[src/rtl/rf_fpga_pkg.sv]
// Shared constants for the FPGA register-file controller: default parameters,
// key indices, the read-select mode enum and a counter-width helper.
package rf_fpga_pkg;

  localparam int DATA_W_DEF   = 32;
  localparam int SEL_W_DEF    = 5;
  localparam int NREAD_DEF    = 2;
  localparam int SWDAT_W_DEF  = 3;
  localparam int LED_W_DEF    = 4;
  localparam int DEB_CYC_DEF  = 500000;
  localparam int SCAN_DIV_DEF = 25000000;

  localparam int KEY_WR   = 0;
  localparam int KEY_MODE = 1;

  typedef enum logic {
    MODE_MANUAL = 1'b0,
    MODE_SCAN   = 1'b1
  } mode_t;

  // Bits needed for a counter that spans 0..n-1, never less than one bit.
  function automatic int cnt_w(input int n);
    return (n <= 2) ? 1 : $clog2(n);
  endfunction

endpackage

[src/rtl/rf_fpga_ctrl_key_debounce.sv]
// Single-key conditioning: 2-flop synchroniser, stable-count debouncer and a
// one-cycle pulse on each debounced released->pressed transition.
// The key is active-low; every flop resets to the released state so a key
// held through reset has to be debounced from scratch.
module key_debounce
  import rf_fpga_pkg::*;
#(
  parameter int DEB_CYC = DEB_CYC_DEF
) (
  input  logic clk,
  input  logic rst,
  input  logic key_n,
  output logic press
);

  localparam int CW = cnt_w(DEB_CYC);
  localparam logic [CW-1:0] CNT_TC = CW'(DEB_CYC - 1);

  logic [1:0]    sync_q, sync_d;
  logic          deb_n_q, deb_n_d;
  logic [CW-1:0] cnt_q, cnt_d;
  logic          press_q, press_d;

  // Count consecutive cycles where the synchronised key disagrees with the
  // debounced state; any agreement (a bounce back) restarts the count.
  always_comb begin
    sync_d  = {sync_q[0], key_n};
    deb_n_d = deb_n_q;
    cnt_d   = '0;
    press_d = 1'b0;
    if (sync_q[1] != deb_n_q) begin
      if (cnt_q == CNT_TC) begin
        deb_n_d = sync_q[1];
        press_d = ~sync_q[1];
      end else begin
        cnt_d = cnt_q + 1'b1;
      end
    end
  end

  // State registers, cleared to the released key state.
  always_ff @(posedge clk or posedge rst) begin
    if (rst) begin
      sync_q  <= 2'b11;
      deb_n_q <= 1'b1;
      cnt_q   <= '0;
      press_q <= 1'b0;
    end else begin
      sync_q  <= sync_d;
      deb_n_q <= deb_n_d;
      cnt_q   <= cnt_d;
      press_q <= press_d;
    end
  end

  assign press = press_q;

endmodule

[src/rtl/rf_fpga_ctrl.sv]
// Switch/key front end for a register file on an FPGA board: registers the
// write/read selects and write data from switches, issues a single write
// strobe per debounced press of the write key and drives LEDs from read data.
// Optional read-select scan mode (key[1] toggles, port 0 steps through all
// registers) is built only when RF_FPGA_SCAN_EN is defined.
//
// mode        | meaning
// MODE_MANUAL | all read selects follow sw_rsel, scan pointer held at 0
// MODE_SCAN   | read port 0 follows scan_ptr, which steps every SCAN_DIV cycles
module rf_fpga_ctrl
  import rf_fpga_pkg::*;
#(
  parameter int DATA_W   = DATA_W_DEF,
  parameter int SEL_W    = SEL_W_DEF,
  parameter int NREAD    = NREAD_DEF,
  parameter int SWDAT_W  = SWDAT_W_DEF,
  parameter int LED_W    = LED_W_DEF,
  parameter int DEB_CYC  = DEB_CYC_DEF,
  parameter int SCAN_DIV = SCAN_DIV_DEF
) (
  input  logic                     CLK,
  input  logic                     RST,
  input  logic [1:0]               key_n,
  input  logic [SEL_W-1:0]         sw_wsel,
  input  logic [NREAD*SEL_W-1:0]   sw_rsel,
  input  logic [SWDAT_W-1:0]       sw_wdat,
  input  logic [NREAD*DATA_W-1:0]  rdat,
  output logic [SEL_W-1:0]         wsel,
  output logic [NREAD*SEL_W-1:0]   rsel,
  output logic [DATA_W-1:0]        wdat,
  output logic                     WEN,
  output logic [NREAD*LED_W-1:0]   led,
  output logic                     scan_mode,
  output logic [SEL_W-1:0]         scan_ptr
);

  logic wr_press;
  logic scan_sel;
  logic [SEL_W-1:0] scan_ptr_nxt;

  key_debounce #(.DEB_CYC(DEB_CYC)) u_key_wr (
    .clk   (CLK),
    .rst   (RST),
    .key_n (key_n[KEY_WR]),
    .press (wr_press)
  );

`ifdef RF_FPGA_SCAN_EN
  localparam int DW = cnt_w(SCAN_DIV);
  localparam logic [DW-1:0] DIV_TC = DW'(SCAN_DIV - 1);

  logic             mode_press;
  mode_t            mode_q, mode_d;
  logic [DW-1:0]    div_q, div_d;
  logic [SEL_W-1:0] scan_ptr_q, scan_ptr_d;

  key_debounce #(.DEB_CYC(DEB_CYC)) u_key_mode (
    .clk   (CLK),
    .rst   (RST),
    .key_n (key_n[KEY_MODE]),
    .press (mode_press)
  );

  // Mode toggle and scan divider; a toggle in either direction restarts the
  // divider and pointer so each scan pass begins at register 0.
  always_comb begin
    mode_d     = mode_q;
    div_d      = '0;
    scan_ptr_d = '0;
    if (mode_press) begin
      mode_d = (mode_q == MODE_SCAN) ? MODE_MANUAL : MODE_SCAN;
    end else if (mode_q == MODE_SCAN) begin
      if (div_q == DIV_TC) begin
        scan_ptr_d = scan_ptr_q + 1'b1;
      end else begin
        div_d      = div_q + 1'b1;
        scan_ptr_d = scan_ptr_q;
      end
    end
  end

  // Scan state registers.
  always_ff @(posedge CLK or posedge RST) begin
    if (RST) begin
      mode_q     <= MODE_MANUAL;
      div_q      <= '0;
      scan_ptr_q <= '0;
    end else begin
      mode_q     <= mode_d;
      div_q      <= div_d;
      scan_ptr_q <= scan_ptr_d;
    end
  end

  assign scan_sel     = (mode_d == MODE_SCAN);
  assign scan_ptr_nxt = scan_ptr_d;
  assign scan_mode    = (mode_q == MODE_SCAN);
  assign scan_ptr     = scan_ptr_q;
`else
  logic unused_key_mode;
  assign unused_key_mode = key_n[KEY_MODE];
  assign scan_sel        = 1'b0;
  assign scan_ptr_nxt    = '0;
  assign scan_mode       = 1'b0;
  assign scan_ptr        = '0;
`endif

  logic                   wen_q, wen_d;
  logic [SEL_W-1:0]       wsel_q, wsel_d;
  logic [NREAD*SEL_W-1:0] rsel_q, rsel_d;
  logic [DATA_W-1:0]      wdat_q, wdat_d;

  // Next values of the switch-driven outputs; rsel port 0 is registered from
  // the next scan pointer so it lines up with scan_ptr in the same cycle.
  always_comb begin
    wen_d                 = wr_press;
    wsel_d                = sw_wsel;
    wdat_d                = '0;
    wdat_d[SWDAT_W-1:0]   = sw_wdat;
    rsel_d                = sw_rsel;
    if (scan_sel) begin
      rsel_d[SEL_W-1:0] = scan_ptr_nxt;
    end
  end

  // Output registers.
  always_ff @(posedge CLK or posedge RST) begin
    if (RST) begin
      wen_q  <= 1'b0;
      wsel_q <= '0;
      rsel_q <= '0;
      wdat_q <= '0;
    end else begin
      wen_q  <= wen_d;
      wsel_q <= wsel_d;
      rsel_q <= rsel_d;
      wdat_q <= wdat_d;
    end
  end

  assign WEN  = wen_q;
  assign wsel = wsel_q;
  assign rsel = rsel_q;
  assign wdat = wdat_q;

  for (genvar i = 0; i < NREAD; i++) begin : g_led
    assign led[i*LED_W +: LED_W] = rdat[i*DATA_W +: LED_W];
  end

  logic unused_rdat;
  assign unused_rdat = ^rdat;

endmodule
[config.mk]
export PLATFORM = asap7
export DESIGN_NAME = rf_fpga_ctrl
export DESIGN_NICKNAME = d
export VERILOG_FILES = /design/src/rtl/rf_fpga_pkg.sv /design/src/rtl/rf_fpga_ctrl_key_debounce.sv /design/src/rtl/rf_fpga_ctrl.sv
export SDC_FILE = /design/constraint.sdc
export NUM_CORES = 1
export LEC_CHECK = 0
export ABC_AREA = 1
export BUFFER_PORTS_ARGS = -buffer_cell BUFx3_ASAP7_75t_R
export CAP_MARGIN = 20
export CORE_ASPECT_RATIO = 0.8
export CORE_MARGIN = 2
export CORE_UTILIZATION = 45
export CORNER = TC
export CTS_CLUSTER_SIZE = 30
export DETAILED_ROUTE_END_ITERATION = 12
export PLACE_DENSITY = 0.81
export SLEW_MARGIN = 20
export SYNTH_ARGS = -nofsm -noshare
export SYNTH_HDL_FRONTEND = slang
export SYNTH_SLANG_ARGS = --single-unit
[constraint.sdc]
# times in ps, capacitances in fF
create_clock -name CLK -period 300 [get_ports CLK]
set_input_delay 15 -clock CLK [delete_from_list [all_inputs] [get_ports CLK]]
set_output_delay 15 -clock CLK [all_outputs]
set_load 2 [all_outputs]
==> metrics.md, run 1 <==
| Metric | Value |
|---|---|
| Layout cell share with drive strength beyond 1 | `34.1%` |
| Simple-gate area share of the yosys netlist | `25.3%` |
| CTS tree | `built` |
| Diode count | `0` |
| Startpoint Class | `register` |
| Setup_tns | `0 ps` |
| Mapped Cells | `234` |
| WL final | `683 um` |
| Commonest non-fill, non-tap cell in the layout | `BUFx2` |
| CP Data Arrival Time | `311 ps` |
| LEAKAGE | `27.1 nW` |
| Crit-path max FO | `8` |
| Num CTS Buffers | `5` |
| Via density | `5.25` |
| Layout fillers | `295` |
| Compound-cell area share of the yosys netlist | `6.01%` |
| Synth warn | `1` |
| Vias in the first global route | `2183` |
| Final RePlAce weighted congestion | `0.523` |
| Dpl hpwl | `481 um` |
| WHS | `1.85 ps` |
| Post-CTS setup buffers | `0` |
| Row count | `27` |
| Area delta synth->final | `33.4%` |
| Final hold violation count | `0` |
| Core Area | `67.7 um2` |
| Starting Density | `46.6%` |
| Synth cell types | `23` |
| GRT Overall Usage | `5.39%` |
| Seq cells post-synth | `42` |
| Pwr dens | `6270 nW/um2` |
| Total grt overflow | `0` |
| Post-route ant nets | `0` |
| DRC Markers | `0` |
| Largest net degree at the start of global routing | `22` |
| Final instance area | `42.1 um2` |
| Reg clk slew, reported paths | `39 ps` |
| Die H | `11.5 um` |
| Final setup viols | `0` |
| XOR/XNOR Fraction of Synth Area | `1.52%` |
| I/O pin cnt | `148` |
| Run status | `complete, no violations` |
| Max-slew violations | `0` |
| Most frequent cells in the layout | `BUFx2 (64), BUFx3 (43), DFFASRHQNx1 (42), TIEHIx1 (42), INVx1 (42)` |
| Fmax | `3670 MHz` |
| Max clock buf depth | `2` |
| Clock H-tree levels | `2` |
| Slew headroom | `56.8%` |
| CP Capture Type | `register` |
| Port Buf Inserts | `39` |
| Net count, final | `460` |
| Root Driver | `BUFx2` |
| Worst-margin pin slew | `138 ps` |
| Max VDD drop | `2820 uV` |
| First-pass GRT wire length | `1080 um` |
| Final period util | `90.7%` |
| Avg Synthesized Cell Area | `0.135 um2` |
| DR vias | `2252` |
| Routed WL per cell | `1.59 um` |
| Hold Crit Class | `primary input to asynchronous set/reset pin` |
| Crit path kind | `register to register` |
| Die X | `13.4 um` |
| Post-layout min period | `272 ps` |
| Die area | `154 um2` |
| Drt initial violations | `19` |
| First-pass DRT Iterations | `4` |
| Largest family of logic cells by synthesized area | `simple AND/OR/NAND/NOR gates` |
| Max_cap viols | `0` |
| Clock skew | `5.19 ps` |
| Design Power | `0.264 mW` |
| Post-Place Cell Area | `36.9 um2` |
| Post-synthesis cell area | `31.6 um2` |
| RSZ-0062 raised after global routing | `no` |
| Clock Sinks | `42` |
| Worst skew pair latency | `55 ps` |
| Worst Path Required | `339 ps` |
| Register area share after synthesis | `50.5%` |
| Synthesized-area fraction occupied by adder cells | `0%` |
-- layer usage --
layer | wire (um) | global-route usage (%) | vias up | part of all wire, %
M1 | - | - | 851 | -
M2 | 219 | 9.92 | 1170 | 32
M3 | 339 | 11.6 | 169 | 50
M4 | 87 | 3.14 | 56 | 13
M5 | 37 | 1.50 | 6 | 5.4
M6 | 0 | 0.120 | 0 | 0
M7 | 0 | 0 | - | 0
-- sequential cells by signal (all words and copies together) (netlist names) --
register / flops
WEN: 1
wdat: 3
u_key_wr.sync_q: 2
u_key_wr.deb_n_q: 1
wsel: 5
u_key_wr.cnt_q: 19
rsel: 10
u_key_wr.press: 1
-- metrics by stage --
stage	instances	worst slack [ps]	utilization [%]
final	429	27.8	62.1
after global routing	429	17.7	62.1
after CTS	428	30.5	62.0
after detailed placement	362	37.8	54.6
after global placement	362	39.9	54.6
after floorplan	309	57.0	-
-- cell type report --
type | instances | area [um2] | share of cell area (%)
well taps | 54 | 1.57 | 3.74
flip-flops and latches | 42 | 15.9 | 37.8
multi-input cells | 102 | 10.4 | 24.6
clock inverters | 1 | 0.0875 | 0.208
tie cells | 77 | 3.37 | 8.00
repair buffers | 102 | 8.06 | 19.2
inverters | 44 | 1.97 | 4.68
clock buffers | 7 | 0.744 | 1.77
-- repair_timing --
action                    CTS  global route
hold endpoints to repair   28             1
hold buffers               58             1
gates resized for setup     0             0
-- report_power, final --
group          internal, mW  total, mW  leakage (nW)  switching, mW
clock                0.0437     0.0993         0.989         0.0556
sequential            0.114      0.116          6.74        0.00258
combinational        0.0218     0.0479          19.3         0.0261
-- synth_stat cells --
| library cell | n | area (um2) |
|---|---|---|
| OR3x1 | 3 | 0.262 |
| DFFASRHQNx1 | 42 | 15.9 |
| AND3x1 | 10 | 0.875 |
| INVx1 | 42 | 1.84 |
| BUFx3 | 1 | 0.0875 |
| TIELOx1 | 1 | 0.0437 |
| NAND3x1 | 5 | 0.802 |
| XNOR2x2 | 1 | 0.160 |
| INVx3 | 1 | 0.0729 |
| AO21x1 | 2 | 0.175 |
| XOR2x2 | 2 | 0.321 |
| NOR3x1 | 2 | 0.321 |
| AOI21x1 | 7 | 0.816 |
| BUFx2 | 43 | 3.13 |
| INVx2 | 1 | 0.0583 |
| AND2x2 | 6 | 0.525 |
| OAI21x1 | 6 | 0.700 |
| NAND2x2 | 3 | 0.437 |
| TIEHIx1 | 1 | 0.0437 |
| NOR2x1 | 30 | 2.62 |
| OA21x2 | 2 | 0.204 |
| NOR2x2 | 2 | 0.292 |
| NAND2x1 | 21 | 1.84 |
-- path summary, 6_finish.rpt --
path                                                 to                         from  cells past startpoint  slack, ps
min reg2reg                               WEN$_DFF_PP0_     u_key_wr.press$_DFF_PP0_                      1         44
min                        u_key_wr.cnt_q[15]$_DFF_PP0_                          RST                      3          2
max in group asynchronous   u_key_wr.cnt_q[5]$_DFF_PP0_                          RST                      4        201
min in group CLK                      wsel[1]$_DFF_PP0_                   sw_wsel[1]                      4          2
max reg2reg                u_key_wr.cnt_q[14]$_DFF_PP0_  u_key_wr.cnt_q[0]$_DFF_PP0_                      7         28
max                        u_key_wr.cnt_q[14]$_DFF_PP0_  u_key_wr.cnt_q[0]$_DFF_PP0_                      7         28
-- critical path, stage by stage (launching register included) --
cell and delay, ps:
DFFASRHQNx1 83, NOR2x2 25, NAND2x2 34, NOR2x2 35, NAND2x2 31, INVx3 12, AO21x1 24, NOR2x1 10
-- cell families after synthesis --
| logic type | Yosys count |
|---|---|
| AOI/OAI and AO/OA | 17 |
| xor gates and xnor gates | 3 |
| buffers and inverters | 88 |
| other | 2 |
| DFF | 42 |
| and+or+nand+nor | 82 |
No activity file was read; power rests on OpenSTA's default activity.
==> run 2, diff against run 1 <==
ABC_AREA = unset   (was 1)
CORE_UTILIZATION = 43   (was 45)
PLACE_DENSITY = 0.82   (was 0.81)
==> metrics.md, run 2 <==
| Metric | Value |
|---|---|
| Reg clk slew, reported paths | `39 ps (about the same)` |
| Max_cap viols | `0 (unchanged)` |
| Register area share after synthesis | `59.4% (+8.9 points)` |
| Post-Place Cell Area | `32.9 um2 (-11%)` |
| First-pass DRT Iterations | `3 (-1)` |
| LEAKAGE | `27.0 nW (-0.46%)` |
| Diode count | `0 (unchanged)` |
| Worst Path Required | `339 ps (about the same)` |
| Synth top area share | `59.4% (+8.9 points)` |
| Most frequent cells in the layout | `BUFx2 (68), BUFx3 (55), DFFASRHQNx1 (42), TIEHIx1 (42), TIELOx1 (35)` |
| Num CTS Buffers | `5 (unchanged)` |
| Final hold violation count | `0 (unchanged)` |
| Fmax | `3140 MHz (-14%)` |
| Placed Cells | `313 (-14%)` |
| RSZ-0062 raised after global routing | `yes` |
| M3 WL post-DR | `307 um (-9.4%)` |
| Startpoint Class | `register` |
| Crit path kind | `register to register` |
| DRC Markers | `0 (unchanged)` |
| Run status | `complete, but fails checks` |
| Worst-margin pin slew | `144 ps (+5.39 ps)` |
| Vias in the first global route | `1955 (-10%)` |
| Max-slew violations | `0 (unchanged)` |
| Most used flip-flop cell after synthesis | `DFFASRHQNx1` |
| Root Driver | `BUFx2` |
| Largest net degree at the start of global routing | `17 (-23%)` |
| M2 WL | `211 um (-3.7%)` |
| Most flops, register | `u_key_wr.cnt_q` |
| WL final | `619 um (-9.4%)` |
| Core Util, Final | `65.3% (+3.2 points)` |
| Die area | `142 um2 (-7.6%)` |
| Final setup viols | `7 (+7)` |
| Port Buf Inserts | `39 (unchanged)` |
| Final instance area | `38.6 um2 (-8.4%)` |
| Worst skew pair latency | `56 ps (about the same)` |
| Area delta synth->final | `43.8%` |
| Dpl hpwl | `433 um (-10%)` |
| Clock Sinks | `42 (unchanged)` |
| Clock skew | `5.46 ps (+0.273 ps)` |
| Yosys top cell by area | `DFFASRHQNx1` |
| Synth warn | `1 (unchanged)` |
| GRT Overall Usage | `5.24% (-0.15 points)` |
| FFs w/ async S/R, synth | `100% (unchanged)` |
| Starting Density | `45.4% (-1.2 points)` |
| Non-Filler Instances | `387 (-9.8%)` |
| Synth cell types | `22 (-4.3%)` |
| Synth area leaders | `DFFASRHQNx1 (59%), BUFx2 (12%), AND3x1 (4.9%)` |
| Post-synthesis cell area | `26.8 um2 (-15%)` |
| Drt initial violations | `31 (+12)` |
| Die X | `12.8 um (-4.0%)` |
| Post-route setup slack | `-18.2 ps (-46.0 ps)` |
| Post-layout min period | `318 ps (+46.0 ps)` |
| Max clock buf depth | `2 (unchanged)` |
| I/O pin cnt | `148 (unchanged)` |
| CP Data Arrival Time | `358 ps (+47 ps)` |
| M4 WL post-DR | `62 um (-29%)` |
| CTS tree | `built` |
| Net count, final | `422 (-8.3%)` |
| Commonest non-fill, non-tap cell in the layout | `BUFx2` |
| Failing checks | `negative setup slack` |
| Slew headroom | `55.1% (-1.7 points)` |
| Mapped Cells | `180 (-23%)` |
| Max VDD drop | `2360 uV (-16%)` |
| Layout cell share with drive strength beyond 1 | `42.7% (+8.6 points)` |
| First-pass GRT wire length | `964 um (-10%)` |
| Row count | `25 (-7.4%)` |
| Total grt overflow | `0 (unchanged)` |
| Crit-path max FO | `6 (-2)` |
| Final period util | `106% (+15 points)` |
| Post-route ant nets | `0 (unchanged)` |
| Pwr dens | `6670 nW/um2 (+6.4%)` |
| Max reg flops | `19 (unchanged)` |
| Avg Synthesized Cell Area | `0.149 um2 (+10%)` |
| Clock H-tree levels | `2 (unchanged)` |
| Most frequent cells after synthesis | `BUFx2 (44), DFFASRHQNx1 (42), INVx1 (27)` |
| Die H | `11.1 um (-3.7%)` |
| Routed WL per cell | `1.60 um (+0.47%)` |
| DR vias | `2038 (-9.5%)` |
| CP Capture Type | `register` |
| Seq cells post-synth | `42 (unchanged)` |
| Hold Crit Class | `primary input to asynchronous set/reset pin` |
| Via density | `5.27 (+0.32%)` |
| Core Area | `59.0 um2 (-13%)` |
| Final RePlAce weighted congestion | `0.525 (+0.40%)` |
| Most frequent cell after synthesis | `BUFx2` |
-- run 2: changes by cell type in the layout (fill, tap and decap cells not counted), moves of 4 or more --
cell     change
INVx1       -15
AOI21x1      -7
NOR2x1      -27
BUFx2        +4
NAND2x1      -9
AND3x1       +5
OR2x2        +6
BUFx3       +12
NAND3x1      -5
-- run 2: layout make-up --
cell class                 count  area [um2]
inverter                      27        1.18
timing repair buffer         118        9.48
clock buffer                   7       0.642
fill                         263        20.5
sequential                    42        15.9
multi-input combinational     65        6.42
tap                           50        1.46
clock inverter                 1       0.102
tie                           77        3.37
-- run 2: routing by layer --
layer | up-vias | GRT usage (%) | share of wire (%)
M5 | 8 | 1.87 | 6.0
M2 | 1071 | 10.3 | 34
M6 | 0 | 0.175 | 0.16
M1 | 751 | - | -
M7 | - | 0 | 0
M4 | 55 | 1.98 | 10
M3 | 153 | 11.2 | 50
-- run 2: worst max-delay path: stages (launching register included) --
cell and delay [ps]:
DFFASRHQNx1 68, OR5x1 54, OR5x1 60, OR4x2 61
XOR2x2 38, AND2x2 19
-- run 2: cells by family (layout without fill, tap and decap cells) --
kind of cell / count (synthesis) / after routing / share of synthesized area (%)
flops: 42 / 42 / 59.4
buf+inv: 71 / 153 / 16.4
xor+xnor: 4 / 4 / 2.39
simple gates: 55 / 55 / 19.0
compound gates: 6 / 6 / 2.56
other cells: 2 / 77 / 0.326
-- run 2: through the flow --
stage	hold slack [ps]	total power, mW	setup TNS, ps	setup slack (ps)
2_1_floorplan	4.62	0.150	-136	-34.7
5_1_grt	0.372	0.265	-113	-23.9
6_report	2.13	0.257	-61.9	-18.2
3_5_place_dp	19.1	0.155	-27.8	-10.3
4_1_cts	1.41	0.255	-61.1	-19.0
3_3_place_gp	19.1	0.155	-24.4	-10.0
-- run 2: final timing paths --
path                       slack [ps]                           end  depth (start not counted)                        start
hold reg to reg                    45                 WEN$_DFF_PP0_                          1     u_key_wr.press$_DFF_PP0_
hold / removal                      2             rsel[7]$_DFF_PP0_                          3                          RST
min in group CLK                    3             wsel[1]$_DFF_PP0_                          4                   sw_wsel[1]
setup reg to reg                  -18  u_key_wr.cnt_q[16]$_DFF_PP0_                          5  u_key_wr.cnt_q[3]$_DFF_PP0_
max in group asynchronous         208             rsel[8]$_DFF_PP0_                          4                          RST
setup / recovery                  -18  u_key_wr.cnt_q[16]$_DFF_PP0_                          5  u_key_wr.cnt_q[3]$_DFF_PP0_
-- run 2: timing repair --
| action | 4_1_cts | 5_1_grt |
|---|---|---|
| gates resized for setup | 0 | 1 |
| hold buffers | 58 | 4 |
| setup buffers | 1 | 3 |
| pin swaps | 8 | 5 |
| hold endpoints to repair | 30 | 4 |
| endpoints found under the setup margin | 7 | 8 |
-- run 2: power by group --
part | switching, mW | internal (mW)
logic | 0.0262 | 0.0239
registers | 0.00189 | 0.114
clock network | 0.0548 | 0.0363
==> run 3, diff against run 2 <==
CORE_UTILIZATION = 44   (was 43)
CTS_BUF_LIST = BUFx2_ASAP7_75t_R   (was unset)
PLACE_DENSITY = 0.83   (was 0.82)
==> metrics.md, run 3 (synthesis gave the netlist of run 2 again) <==
| Metric | Value |
|---|---|
| Failing checks | `negative setup slack` |
| Crit path buffers/inverters | `0 (unchanged)` |
| Critical Path Slowest Stage Cell | `DFFASRHQNx1` |
| Slew headroom | `78.1% (+23 points)` |
| Max-slew violations | `0 (unchanged)` |
| Most frequent cells in the layout | `BUFx2 (72), BUFx3 (52), DFFASRHQNx1 (42), TIEHIx1 (42), TIELOx1 (35)` |
| Diode count | `0 (unchanged)` |
| Die X | `12.7 um (-0.79%)` |
| DP Worst Slack | `-13.9 ps (-3.61 ps)` |
| Core Util, Final | `66.1% (+0.77 points)` |
| Post-route ant nets | `0 (unchanged)` |
| Worst hold path endpoint | `wdat[2]$_DFF_PP0_` |
| Fmax | `3170 MHz (+0.84%)` |
| DR vias | `1949 (-4.4%)` |
| Root Driver | `BUFx2` |
| Area delta synth->final | `43.7% (about the same)` |
| Worst-margin pin slew | `70.0 ps (-73.6 ps)` |
| Routed WL per cell | `1.56 um (-2.4%)` |
| Post-layout min period | `316 ps (-2.64 ps)` |
| Non-Filler Instances | `389 (+0.52%)` |
| Final hold violation count | `0 (unchanged)` |
| Most frequent CP cell | `OR5x1` |
| Total grt overflow | `0 (unchanged)` |
| Clock Sinks | `42 (unchanged)` |
| Max reg flops | `19 (unchanged)` |
| Reg2Reg Depth | `5 (unchanged)` |
| Clock H-tree levels | `2 (unchanged)` |
| M3 WL post-DR | `294 um (-4.2%)` |
| Placed Cells | `312 (-0.32%)` |
| Starting Density | `46.0% (+0.57 points)` |
| Dpl hpwl | `428 um (-1.1%)` |
| Reg clk slew, reported paths | `41 ps (about the same)` |
| Final setup viols | `6 (-1)` |
| Commonest non-fill, non-tap cell in the layout | `BUFx2` |
| Num CTS Buffers | `5 (unchanged)` |
| RSZ-0062 raised after global routing | `yes` |
| Cell chain of the critical path | `OR5x1, OR5x1, OR4x2, XOR2x2, AND2x2` |
| CTS tree | `built` |
| Max clock buf depth | `2 (unchanged)` |
| First-pass GRT wire length | `926 um (-3.9%)` |
| Clock skew | `5.35 ps (-0.105 ps)` |
| Layout fillers | `293 (+11%)` |
| LEAKAGE | `26.3 nW (-2.3%)` |
| R2R Setup Slk | `-16 ps (+3 ps)` |
| Hold path startpoint | `sw_wdat[2]` |
| Critical R2R Launch | `u_key_wr.cnt_q[4]$_DFF_PP0_` |
| Hold Path Stages | `4` |
| Die H | `11.0 um (-0.72%)` |
| M2 WL | `223 um (+5.7%)` |
| Worst Path Required | `340 ps (about the same)` |
| Crit-path max FO | `6 (unchanged)` |
| Worst skew pair latency | `55 ps (about the same)` |
| DRC Markers | `0 (unchanged)` |
| GRT Overall Usage | `5.06% (-0.18 points)` |
| Startpoint Class | `register` |
| Max_cap viols | `0 (unchanged)` |
| First-pass DRT Iterations | `2 (-1)` |
| Die area | `140 um2 (-1.5%)` |
| Hold Crit Class | `primary input to register` |
| Max VDD drop | `2030 uV (-14%)` |
| Pwr dens | `6370 nW/um2 (-4.5%)` |
| Core Area | `58.3 um2 (-1.2%)` |
| Final instance area | `38.5 um2 (about the same)` |
| Run status | `complete, but fails checks` |
| Vias in the first global route | `1892 (-3.2%)` |
| Crit path kind | `register to register` |
| Post-Place Cell Area | `32.9 um2 (about the same)` |
| I/O pin cnt | `148 (unchanged)` |
| Final period util | `105% (-0.88 points)` |
| Post-route setup slack | `-15.5 ps (+2.64 ps)` |
| Drt initial violations | `45 (+45%)` |
| Crit path max-delay family | `simple AND/OR/NAND/NOR gates` |
| Largest net degree at the start of global routing | `43 (+26)` |
| Cts repair resizes | `0 (unchanged)` |
| CP Data Arrival Time | `355 ps (-2 ps)` |
| CP peak stage delay | `70 ps (about the same)` |
| Most flops, register | `u_key_wr.cnt_q` |
| WL final | `607 um (-1.9%)` |
| Final RePlAce weighted congestion | `0.503 (-4.2%)` |
| Design Power | `0.245 mW (-4.6%)` |
| Port Buf Inserts | `39 (unchanged)` |
| CP Capture Type | `register` |
| Row count | `25 (unchanged)` |
| Net count, final | `424 (+0.47%)` |
| Layout cell share with drive strength beyond 1 | `43.1% (+0.34 points)` |
| Worst flop-to-flop path endpoint | `u_key_wr.cnt_q[16]$_DFF_PP0_` |
| M4 WL post-DR | `56 um (-9.7%)` |
| Via density | `5.01 (-4.9%)` |
[run 3: changes by cell type in the layout (fill, tap and decap cells not counted)]
cell	change
BUFx2	+4
BUFx3	-3
BUFx10	-1
INVx2	+1
INVx3	+1
INVx5	-1
INVx6	+1
[run 3: power breakdown]
group          internal, mW  total [mW]  switching [mW]
Combinational        0.0249      0.0513          0.0263
Clock                0.0217      0.0782          0.0565
Sequential            0.114       0.116         0.00186
[run 3: stage by stage]
stage | setup TNS, ps | hold slack (ps)
5_1_grt | -84.9 | 0.310
3_3_place_gp | -32.4 | 19.1
3_5_place_dp | -42.6 | 19.1
4_1_cts | -44.7 | 0.107
6_report | -42.5 | 2.16
2_1_floorplan | -136 | 4.62
[run 3: how the worst max path moves through the flow]
| stage | from | to | slack [ps] | cells after the start |
|---|---|---|---|---|
| 2_1_floorplan | u_key_wr.cnt_q[0]$_DFF_PP0_ | u_key_wr.cnt_q[14]$_DFF_PP0_ | -35 | 5 |
| 3_3_place_gp | u_key_wr.cnt_q[3]$_DFF_PP0_ | u_key_wr.cnt_q[14]$_DFF_PP0_ | -14 | 5 |
| 3_5_place_dp | u_key_wr.cnt_q[3]$_DFF_PP0_ | u_key_wr.cnt_q[16]$_DFF_PP0_ | -14 | 5 |
| 4_1_cts | u_key_wr.cnt_q[3]$_DFF_PP0_ | u_key_wr.cnt_q[16]$_DFF_PP0_ | -18 | 5 |
| 5_1_grt | u_key_wr.cnt_q[4]$_DFF_PP0_ | u_key_wr.cnt_q[16]$_DFF_PP0_ | -22 | 5 |
| 6_report | u_key_wr.cnt_q[4]$_DFF_PP0_ | u_key_wr.cnt_q[16]$_DFF_PP0_ | -16 | 5 |
[run 3: layout make-up]
| type | count | area (um2) | share of cell area, % |
|---|---|---|---|
| Timing Repair Buffer | 120 | 9.58 | 24.9 |
| Inverter | 27 | 1.18 | 3.06 |
| Clock buffer | 5 | 0.365 | 0.946 |
| Tap cell | 50 | 1.46 | 3.78 |
| Tie cell | 77 | 3.37 | 8.74 |
| Multi-Input combinational cell | 65 | 6.42 | 16.6 |
| Sequential cell | 42 | 15.9 | 41.3 |
| Clock inverter | 3 | 0.248 | 0.643 |
[run 3: tightest hold or removal path, stage by stage]
cell and delay, ps:
BUFx2 15, BUFx2 18, BUFx3 16, BUFx2 17
[run 3: layer usage]
| metal | vias up | GRT usage [%] |
|---|---|---|
| M7 | - | 0 |
| M1 | 755 | - |
| M6 | 0 | 0.132 |
| M4 | 55 | 2.13 |
| M2 | 1025 | 10.2 |
| M5 | 6 | 1.68 |
| M3 | 108 | 10.5 |
[run 3: what timing repair did]
| action | CTS | global route |
|---|---|---|
| endpoints found under the hold margin | 61 | 7 |
| setup buffers | 2 | 0 |
| hold buffers | 60 | 7 |
| pin swaps | 7 | 5 |
| endpoints found under the setup margin | 7 | 8 |
